## src/rtl/seg_pkg.sv

```systemverilog
// Shared font, select and phase definitions for the 7-segment scan driver (active-low encodings).
package seg_pkg;

    typedef enum logic [1:0] {PH0, PH1, PH2, PH3} phase_t;

    localparam logic [7:0] SEG_BLANK = 8'hFF;
    localparam logic [7:0] SEL_OFF   = 8'hFF;

    // Index 0 is the rightmost entry: hex digits 0..F, dp always off.
    localparam logic [15:0][7:0] SEG_FONT = {
        8'h8E, 8'h86, 8'hA1, 8'hC6, 8'h83, 8'h88, 8'h90, 8'h80,
        8'hF8, 8'h82, 8'h92, 8'h99, 8'hB0, 8'hA4, 8'hF9, 8'hC0
    };

    // Phase n enables digit n of both banks: sel bits 7-n (bank A) and 3-n (bank B).
    localparam logic [3:0][7:0] SEL_ON = {8'hEE, 8'hDD, 8'hBB, 8'h77};

    function automatic phase_t next_phase(input phase_t p);
        return phase_t'(p + 2'd1);
    endfunction

    // Per-digit "show" mask for one 16-bit bank; digit 0 is always shown.
    function automatic logic [3:0] lzb_show(input logic [15:0] w);
        logic [3:0] s;
        s[3] = |w[15:12];
        s[2] = s[3] | (|w[11:8]);
        s[1] = s[2] | (|w[7:4]);
        s[0] = 1'b1;
        return s;
    endfunction

endpackage

```

## src/rtl/seg_hex_font.sv

```systemverilog
// Hex nibble to active-low 7-segment pattern. Latency: combinational.
// Backpressure: none.
module seg_hex_font
    import seg_pkg::*;
(
    input  logic [3:0] nibble,
    output logic [7:0] pattern
);

    assign pattern = SEG_FONT[nibble];

endmodule

```

## src/rtl/seg_scan_driver.sv

```systemverilog
// Two-bank 4-digit multiplexed 7-segment scanner; outputs registered, 1 clk after phase/blank state.
// Backpressure: none (load always accepted). Define SEG_LZB_EN for per-bank leading-zero blanking.
module seg_scan_driver
    import seg_pkg::*;
#(
    parameter int DIV            = 50000,
    parameter int SEG_ACTIVE_LOW = 1
) (
    input  logic        clk,
    input  logic        reset,
    input  logic [31:0] value,
    input  logic        load,
    output logic [7:0]  seg_a,
    output logic [7:0]  seg_b,
    output logic [7:0]  sel,
    output logic [1:0]  phase
);

    localparam int             PW       = (DIV > 1) ? $clog2(DIV) : 1;
    localparam logic [PW-1:0]  PRE_LAST = PW'(DIV - 1);
    localparam logic [7:0]     POL      = (SEG_ACTIVE_LOW != 0) ? 8'h00 : 8'hFF;

    logic [31:0]   shadow_q;
    logic [PW-1:0] presc_q;
    phase_t        phase_q;
    logic          blank_q;
    logic [3:0]    nib_a;
    logic [3:0]    nib_b;
    logic [7:0]    font_a;
    logic [7:0]    font_b;
    logic          show_a;
    logic          show_b;

    // Load resyncs the scan to digit 0 and wins over a coincident prescaler wrap.
    always_ff @(posedge clk or posedge reset) begin
        if (reset) begin
            shadow_q <= '0;
            presc_q  <= '0;
            phase_q  <= PH0;
            blank_q  <= 1'b1;
        end else if (load) begin
            shadow_q <= value;
            presc_q  <= '0;
            phase_q  <= PH0;
            blank_q  <= 1'b1;
        end else if (presc_q == PRE_LAST) begin
            presc_q  <= '0;
            phase_q  <= next_phase(phase_q);
            blank_q  <= 1'b1;
        end else begin
            presc_q  <= presc_q + PW'(1);
            blank_q  <= 1'b0;
        end
    end

`ifdef SEG_LZB_EN
    logic [7:0] lzb_q;

    always_ff @(posedge clk or posedge reset) begin
        if (reset) begin
            lzb_q <= 8'h11;
        end else if (load) begin
            lzb_q <= {lzb_show(value[31:16]), lzb_show(value[15:0])};
        end
    end

    assign show_a = lzb_q[{1'b0, phase_q}];
    assign show_b = lzb_q[{1'b1, phase_q}];
`else
    assign show_a = 1'b1;
    assign show_b = 1'b1;
`endif

    assign nib_a = shadow_q[{1'b0, phase_q, 2'b00} +: 4];
    assign nib_b = shadow_q[{1'b1, phase_q, 2'b00} +: 4];

    seg_hex_font u_font_a (.nibble(nib_a), .pattern(font_a));
    seg_hex_font u_font_b (.nibble(nib_b), .pattern(font_b));

    always_ff @(posedge clk or posedge reset) begin
        if (reset) begin
            sel   <= SEL_OFF ^ POL;
            seg_a <= SEG_BLANK ^ POL;
            seg_b <= SEG_BLANK ^ POL;
        end else if (blank_q) begin
            sel   <= SEL_OFF ^ POL;
            seg_a <= SEG_BLANK ^ POL;
            seg_b <= SEG_BLANK ^ POL;
        end else begin
            sel   <= SEL_ON[phase_q] ^ POL;
            seg_a <= (show_a ? font_a : SEG_BLANK) ^ POL;
            seg_b <= (show_b ? font_b : SEG_BLANK) ^ POL;
        end
    end

    assign phase = phase_q;

endmodule

```

## config.mk

```make
export PLATFORM = asap7
export DESIGN_NAME = seg_scan_driver
export DESIGN_NICKNAME = d
export VERILOG_FILES = /design/src/rtl/seg_pkg.sv /design/src/rtl/seg_hex_font.sv /design/src/rtl/seg_scan_driver.sv
export SDC_FILE = /design/constraint.sdc
export NUM_CORES = 1
export LEC_CHECK = 0
export BUFFER_PORTS_ARGS = -buffer_cell BUFx2_ASAP7_75t_R
export CAP_MARGIN = 20
export CORE_MARGIN = 1
export CORE_UTILIZATION = 35
export CORNER = TC
export DETAILED_ROUTE_END_ITERATION = 12
export HOLD_SLACK_MARGIN = 12.0
export PLACE_DENSITY = 0.57
export SLEW_MARGIN = 40
export SYNTH_ARGS = -nofsm -noshare
export SYNTH_HDL_FRONTEND = slang
export SYNTH_SLANG_ARGS = --single-unit
export TNS_END_PERCENT = 20
```

## constraint.sdc

```tcl
# times in ps, capacitances in fF
create_clock -name clk -period 315 [get_ports clk]
set_clock_uncertainty 20 [all_clocks]
set_input_delay 0 -clock clk [delete_from_list [all_inputs] [get_ports clk]]
set_output_delay 0 -clock clk [all_outputs]
set_load 3 [all_outputs]
```

==> results of run 1 <==
-- worst max path at each step --
stage | start | end | slack (ps) | cells past startpoint
5_1_grt | phase[1] | seg_a[5] | -0.2 | 6
2_1_floorplan | presc_q[1] | presc_q[14] | -20 | 5
4_1_cts | phase[1] | seg_a[5] | 8 | 6
3_5_place_dp | phase[1] | seg_b[5] | 12 | 6
3_3_place_gp | phase[1] | seg_b[5] | 15 | 6
6_report | phase[1] | seg_a[5] | 7 | 6
-- synth_stat cells (all sizes together) --
master	n	area share
TIEHI	1	0.00080
BUF	23	0.031
AO31	2	0.0085
AOI21	1	0.0021
OR5	2	0.0043
OR4	4	0.0075
OA222	1	0.0032
AO211	13	0.055
OA21	34	0.063
AO221	4	0.011
OR3	13	0.021
AO21	5	0.0080
AND4	9	0.017
DFFASRHQN	69	0.48
AND2	23	0.038
MAJ	2	0.0048
OA211	12	0.026
AO33	1	0.0027
INV	32	0.026
XNOR2	2	0.0059
AOI211	7	0.022
NOR2	7	0.011
AND5	2	0.0043
XOR2	4	0.012
NAND2	51	0.081
AND3	21	0.034
AOI22	1	0.0027
OR2	7	0.011
OAI21	4	0.0085
-- cells by family (layout without fill, tap and decap cells) --
group / Yosys count / after routing / synth area share
AOI/OAI and AO/OA: 85 / 85 / 0.213
xor gates and xnor gates: 6 / 6 / 0.0176
adders and majority gates: 2 / 2 / 0.00479
buffers and inverters: 55 / 294 / 0.0572
DFF: 69 / 69 / 0.478
other: 1 / 71 / 0.000799
and+or+nand+nor: 139 / 139 / 0.229
-- flip-flops by register name, summed over array words and instances (netlist names) --
| name | cells |
|---|---|
| sel | 4 |
| seg_b | 7 |
| seg_a | 7 |
| shadow_q | 32 |
| blank_q | 1 |
| phase | 2 |
| presc_q | 16 |
-- critical path, delay by kind of cell, from the launching register on --
family | cells | cell delay, ps
AO/OA/AOI/OAI | 2 | 59
buffers and inverters | 1 | 41
flip-flops | 1 | 74
AND/OR/NAND/NOR | 3 | 93
-- layout make-up --
class | instances | area (µm²)
clock buffers | 15 | 1.79
inverters | 32 | 1.46
repair buffers | 247 | 18.4
multi-input cells | 232 | 25.5
tie cells | 71 | 3.11
well taps | 92 | 2.68
fillers | 779 | 75.8
flip-flops and latches | 69 | 26.2
-- power by group through the flow --
stage | logic, mW | clock network (mW) | registers, mW
2_1_floorplan | 0.0895 | 0 | 0.237
3_3_place_gp | 0.111 | 0 | 0.238
3_5_place_dp | 0.112 | 0 | 0.238
4_1_cts | 0.141 | 0.192 | 0.232
5_1_grt | 0.161 | 0.199 | 0.233
6_report | 0.153 | 0.189 | 0.232
-- per-layer routing --
metal / up-vias / track usage / wire (µm)
M4: 44 / 0.0177 / 70
M7: - / 0 / 0
M5: 0 / 0.0275 / 44
M3: 187 / 0.133 / 595
M6: 0 / 0 / 0
M1: 1764 / - / -
M2: 2367 / 0.129 / 415
-- metrics by stage --
stage	util	hold WS, ps	instance area [µm²]	cells	setup TNS [ps]
final	0.511	23.1	79.1	758	0
after global placement	0.418	6.96	64.8	572	0
after CTS	0.486	-13.3	75.3	706	0
after floorplan	-	-9.51	57.9	427	-30.0
after detailed placement	0.418	6.99	64.8	572	0
after global routing	0.511	20.0	79.1	758	-0.178
-- repair_timing --
item | CTS | global route
endpoints found under the hold margin | 83 | 26
hold buffers | 119 | 52
gates resized for setup | 0 | 1
setup endpoints to repair | 0 | 2
setup buffers | 0 | 0
==> flow_summary.ini, run 1 <==
[run_status]
status = finished clean

[detailed_routing]
drcViolationCount = 0
avgRoutedWirePerCell_um = 1.49
via_per_inst = 5.75
routed_wirelength_mm = 1.13
vias = 4362
ant_nets = 0
drt_pre_antenna_iters = 2
drt_iter0_markers = 75

[global_routing]
grt_pass1_vias = 4096
grt_pass1_wl_mm = 1.73
track_usage = 0.0632
grt_max_degree = 67
overflow = 0

[place]
dpl.hpwl_um = 718
place_congestion = 0.531
portBuffers = 58
pre_cts_slack_ps = 12.4

[cells_and_area]
drive_gt1_frac = 0.553
diodes = 0
final_common_cell = BUFx2
final_cell_mix = 231 x BUFx2, 71 x TIEHIx1, 69 x DFFASRHQNx1
area_growth_pct = 44.5
nets = 697

[timing]
fin_crit_sh = 0.979
setup_viol = 0
clock.fmax_mhz = 3240
grt_setup_unrepaired = true
tightest_slew_ps = 126
relSlewSlack = 0.607
slew_violations = 0
min_period_ps = 308
setup_ws_ps = 6.55
hold_viol = 0

[logic_synthesis]
ys.warnings.count = 1
syn_inst = 357
synth-seq-cells = 69
ys_types = 33
avgSynthCellArea_um2 = 0.153
seq_area_frac_synth = 0.478
netlist_area_um2 = 54.8

[setup_path]
cp-start-kind = register
end_kind = register
required_ps = 340
r2r_start = phase[1]
ff2ff_path_depth = 6
cp_slowest_cell = DFFASRHQNx1
worstPathCellList = BUFx3 -> NAND2x1 -> OA211x2 -> OR2x2 -> AND4x1 -> AO211x2
slowest_delay_ps = 74
path_class = reg2reg
r2r_end = seg_a[5]
ff2ff_setup_slack_ps = 7
cp.arrival_ps = 333
worstPathMaxFanout = 16

[floorplan]
rows = 46
die_h_um = 14.5
core-area_um2 = 155
ios = 61
die_area_um2 = 210
fp.dieW_um = 14.5
start_util = 0.353

[power]
clockPowerShare = 0.329
seq_power_share = 0.405
p_comb_frac = 0.266
p_per_area_nw_per_um2 = 7250
peakVddDrop_mv = 2.32
total_power_uw = 574
switching_share = 0.293
p_int_uw = 406
p_leak_nw = 56.4
switchingPower_uw = 168

[clock_tree]
cts_root_buf = BUFx4
clock_sinks = 69
numCtsBuffers = 9
clkLatencyLatePin_ps = 62
max-clock-path-buffers = 2
clk_pin_slew_ps = 21
cts-htree-levels = 3
tritoncts = built

[min_path]
hold_path_end = shadow_q[25]
holdCritStartpoint = value[25]
hold_path_depth = 7
min_path_type = in2reg

[flow_run]
drv_cap = 0
No activity file was read; power rests on OpenSTA's default activity.
==> run 2: changes to the inputs <==
CTS_BUF_LIST = BUFx8_ASAP7_75t_R BUFx16f_ASAP7_75t_R   (was default)
==> run 2 against run 1 <==
Effect of this change:
- clock power is 16% higher
- fmax is 0.24% higher
- sequential share of layout area rose by 0.93 points
- hold slack got worse by 6.8 ps
- cell area is 2.7% lower
- core utilization shrank 1.4 points
- final cell count shrank 4.6%
- first-iteration DRC count unchanged
- power up 4.3%
- routed wire length fell by 5.8%
- combinational power is 5% lower
- count of clock-buffer cells in the layout decreased by 3
==> flow_summary.ini, run 2 (synthesis results as in run 1) <==
[setup_path]
slowest_delay_ps = 72
cp-start-kind = register
ff2ff_setup_slack_ps = 7
required_ps = 330
cp.arrival_ps = 323
path_buf_inv = 1
r2r_end = seg_a[5]
cp-startpoint = phase[1]
worstPathMaxFanout = 16
cp_top_family = simple AND/OR/NAND/NOR gates
r2r_start = phase[1]
path_class = reg2reg
cp_slowest_cell = DFFASRHQNx1
path_depth = 6
end_kind = register
ff2ff_path_depth = 6
worstPathCellList = BUFx3 -> NAND2x1 -> OA211x2 -> OR2x2 -> AND4x1 -> AO211x2

[place]
dpl.hpwl_um = 718
place_congestion = 0.531
portBuffers = 58
place_inst = 572

[clock_tree]
numCtsBuffers = 9
tritoncts = built
clock_sinks = 69
cts_root_buf = BUFx8
max-clock-path-buffers = 2
postCtsSetupRepairBufs = 0
hold_buffers = 118
cts-resized-gates = 0
clk_pin_slew_ps = 15
cts-htree-levels = 3
clkLatencyLatePin_ps = 53

[cells_and_area]
regMostFlops = shadow_q
final_common_cell = BUFx2
diodes = 0
final_cells = 723
largest_register_ffs = 32
final_util = 0.497
area_growth_pct = 40.5
final_cell_mix = 194 x BUFx2, 71 x TIEHIx1, 69 x DFFASRHQNx1
reg_top3 = shadow_q: 32 flops, presc_q: 16 flops
drive_gt1_frac = 0.523
fillers = 782
nets = 662

[power]
p_leak_nw = 54.7
peakVddDrop_mv = 2.18
p_per_area_nw_per_um2 = 7770
total_power_uw = 598

[floorplan]
core-area_um2 = 155
die_area_um2 = 210
die_h_um = 14.5
ios = 61
start_util = 0.353
fp.dieW_um = 14.5
rows = 46

[run_status]
status = finished clean

[timing]
clock.fmax_mhz = 3250
hold_viol = 0
setup_viol = 0
grt_setup_unrepaired = false
slew_violations = 0
tightest_slew_ps = 124
min_period_ps = 308
relSlewSlack = 0.614
fin_crit_sh = 0.977

[detailed_routing]
via_per_inst = 5.76
drcViolationCount = 0
ant_nets = 0
routed_wirelength_mm = 1.06
vias = 4165
avgRoutedWirePerCell_um = 1.47
drt_iter0_markers = 75
drt_pre_antenna_iters = 3

[min_path]
hold_path_depth = 6
min_path_type = in2reg
hold_path_end = shadow_q[31]
holdCritStartpoint = value[31]

[global_routing]
grt_pass1_vias = 4016
track_usage = 0.0632
grt_max_degree = 67
grt_pass1_wl_mm = 1.72
overflow = 0

[flow_run]
drv_cap = 0
-- run 2: cell types whose count changed in the layout (fill, tap and decap cells not counted) --
cell,previous run,this run
BUFx8,3,12
BUFx2,231,194
BUFx4,9,0
NAND2x1,50,51
INVx1,29,31
INVx2,2,3
NAND2x2,1,0
BUFx10,2,1
-- run 2: how the worst max path moves through the flow --
stage / end / slack [ps]
3_5_place_dp: seg_b[5] / 12
6_report: seg_a[5] / 7
2_1_floorplan: presc_q[14] / -20
5_1_grt: seg_b[5] / 1
4_1_cts: seg_b[5] / 9
3_3_place_gp: seg_b[5] / 15
-- run 2: tightest hold or removal path, cell delays in order --
cell    delay, ps
BUFx2          15
BUFx2          17
BUFx2          17
BUFx2          17
OA21x2         22
BUFx2          17
-- run 2: power breakdown --
group	total [mW]	leakage (nW)	switching (mW)	internal [mW]
clock	0.220	2.97	0.0896	0.130
combinational	0.145	39.5	0.0671	0.0777
sequential	0.234	12.2	0.0120	0.222
total	0.598	54.7	0.169	0.430
-- run 2: final cells by class --
cell class / count / area, µm² / share of cell area
Timing Repair Buffer: 212 / 15.9 / 0.206
Inverter: 32 / 1.46 / 0.0189
Tie cell: 71 / 3.11 / 0.0403
Sequential cell: 69 / 26.2 / 0.340
Clock inverter: 3 / 0.146 / 0.00189
Multi-Input combinational cell: 232 / 25.4 / 0.330
Clock buffer: 12 / 2.10 / 0.0273
Tap cell: 92 / 2.68 / 0.0349
-- run 2: metal layers --
layer	track usage	wire, µm
M5	0.0291	41
M2	0.129	405
M6	0	0
M7	0	0
M4	0.0196	62
M3	0.131	551
-- run 2: per-stage QoR --
| stage | instance area (µm²) | setup slack [ps] | hold slack, ps | TNS, ps |
|---|---|---|---|---|
| after global placement | 64.8 | 15.3 | 6.96 | 0 |
| after floorplan | 57.9 | -20.1 | -9.51 | -30.0 |
| after global routing | 77.0 | 1.34 | 13.5 | 0 |
| after detailed placement | 64.8 | 12.4 | 6.99 | 0 |
| final | 77.0 | 7.29 | 16.4 | 0 |
| after CTS | 75.7 | 9.20 | -0.593 | 0 |
==> run 3: changes to the inputs <==
ABC_AREA = 1   (was default)
==> run 3 against run 2 <==
Effect of this change:
- die area is 5.8% higher
- critical endpoint is now seg_b[1]
- largest cell class is now multi-input gates
- synthesized cell count is 20% higher
- highest routed layer unchanged
- non-clock buffer count is 3 lower
==> flow_summary.ini, run 3 <==
[logic_synthesis]
synth_common_cells = 90 x NOR2x1, 69 x DFFASRHQNx1, 52 x INVx1
ys_top_cells_by_area = DFFASRHQNx1 45%, NOR2x1 13%, AO21x1 7.2%
synth.largest_area_cell = DFFASRHQNx1
avgSynthCellArea_um2 = 0.137
synth-seq-cells = 69
synthFlopType = DFFASRHQNx1
async_flop_share = 1.00
yosysMostFrequentCell = NOR2x1
ys.warnings.count = 1
seq_area_frac_synth = 0.448
synth.top_cell.area_share = 0.448
netlist_area_um2 = 58.4
ys_types = 31
syn_inst = 427

[clock_tree]
clk_pin_slew_ps = 15
clock_sinks = 69
max-clock-path-buffers = 2
tritoncts = built
numCtsBuffers = 9
cts-htree-levels = 3
cts_root_buf = BUFx8
clkLatencyLatePin_ps = 54

[timing]
setup_viol = 0
min_period_ps = 305
tightest_slew_ps = 142
fin_setup_tns_ps = 0
clock.fmax_mhz = 3280
relSlewSlack = 0.555
grt_setup_unrepaired = true
fin_crit_sh = 0.968
slew_violations = 0
hold_viol = 0
holdWs_ps = 13.0

[floorplan]
rows = 47
start_util = 0.358
ios = 61
die_h_um = 14.9
die_area_um2 = 223
fp.dieW_um = 14.9
core-area_um2 = 163

[setup_path]
worstPathMaxFanout = 11
cp_top_family = compound AO/OA/AOI/OAI gates
worstPathCellList = INVx3 -> BUFx3 -> NOR2x1 -> OAI21x1 -> NAND2x2 -> OAI21x1 -> OA21x2 -> NAND2x2
slowest_delay_ps = 72
end_kind = register
cp.arrival_ps = 320
required_ps = 330
path_buf_inv = 2
path_class = reg2reg
cp_slowest_cell = DFFASRHQNx1
cp-start-kind = register

[cells_and_area]
final_cells = 794
final_cell_mix = 195 x BUFx2, 90 x NOR2x1, 71 x TIEHIx1
largest_register_ffs = 32
drive_gt1_frac = 0.381
area_growth_pct = 37.2
fillers = 883
reg_top3 = shadow_q: 32 flops, presc_q: 16 flops
nets = 731
final_cell_area_um2 = 80.2
regMostFlops = shadow_q
final_common_cell = BUFx2
diodes = 0

[detailed_routing]
avgRoutedWirePerCell_um = 1.42
drt_pre_antenna_iters = 2
drcViolationCount = 0
drt_iter0_markers = 71
via_per_inst = 5.51
vias = 4371
ant_nets = 0
routed_wirelength_mm = 1.13

[place]
dpl.hpwl_um = 779
portBuffers = 58
place_congestion = 0.513
placed_cell_area_um2 = 67.7
place_inst = 641

[global_routing]
grt_pass1_vias = 4436
grt_max_degree = 72
overflow = 0
track_usage = 0.0660
grt_pass1_wl_mm = 1.94

[run_status]
status = finished clean

[power]
peakVddDrop_mv = 2.70
p_per_area_nw_per_um2 = 9220
total_power_uw = 739
p_leak_nw = 54.0

[flow_run]
drv_cap = 0

[min_path]
min_path_type = in2reg
run 3: final timing paths:
check | to | slack [ps] | depth (start not counted) | start
setup reg to reg | seg_b[1] | 10 | 8 | phase[0]
setup / recovery | seg_b[1] | 10 | 8 | phase[0]
min in group asynchronous | blank_q | 18 | 5 | reset
max in group asynchronous | phase[1] | 180 | 6 | reset
hold reg to reg | presc_q[1] | 50 | 2 | presc_q[1]
hold / removal | blank_q | 13 | 5 | load
run 3: logic make-up (layout without fill, tap and decap cells):
logic type      after synthesis  in the layout  share of synthesized area
simple gates                169            169                      0.270
flops                        69             69                      0.448
xor+xnor                      5              5                     0.0142
compound gates              105            105                      0.185
other cells                   1             71                   0.000749
buf+inv                      78            281                     0.0818
run 3: worst register-to-register path, stage by stage (launching register included):
cell,delay (ps)
DFFASRHQNx1,72
INVx3,30
BUFx3,31
NOR2x1,12
OAI21x1,15
NAND2x2,34
OAI21x1,30
OA21x2,34
NAND2x2,10
run 3: per-stage QoR:
step	utilization	setup WS [ps]
2_1_floorplan	-	18.7
3_3_place_gp	0.415	2.28
3_5_place_dp	0.415	-2.44
4_1_cts	0.488	7.95
5_1_grt	0.492	-1.53
6_report	0.492	10.2
run 3: what timing repair did:
item                                    CTS  global route
setup buffers                             0             0
hold buffers                            132             5
resized for setup                         1             2
endpoints found under the setup margin    2             3
endpoints found under the hold margin    78             5
gates cloned                              0             1
run 3: routing by layer:
metal  track usage  part of all wire  routed length (µm)  vias to the layer above
M5          0.0296             0.048                  54                        0
M6               0                 0                   0                        0
M3           0.133              0.50                 561                      162
M1               -                 -                   -                     1798
M2           0.142              0.40                 448                     2358
M7               0                 0                   0                        -
M4          0.0190             0.058                  65                       53
run 3: final cells by class:
cell class                      instances  area [µm²]  area share
Multi-Input combinational cell        279        27.6       0.344
Sequential cell                        69        26.2       0.326
Timing Repair Buffer                  209        15.7       0.196
Tie cell                               71        3.11      0.0387
Tap cell                               94        2.74      0.0342
Inverter                               57        2.65      0.0331
Clock buffer                           12        2.10      0.0262
Clock inverter                          3       0.146     0.00182
run 3: where the power goes:
group	switching, mW	internal, mW
clock	0.0904	0.130
sequential	0.0157	0.230
combinational	0.159	0.114
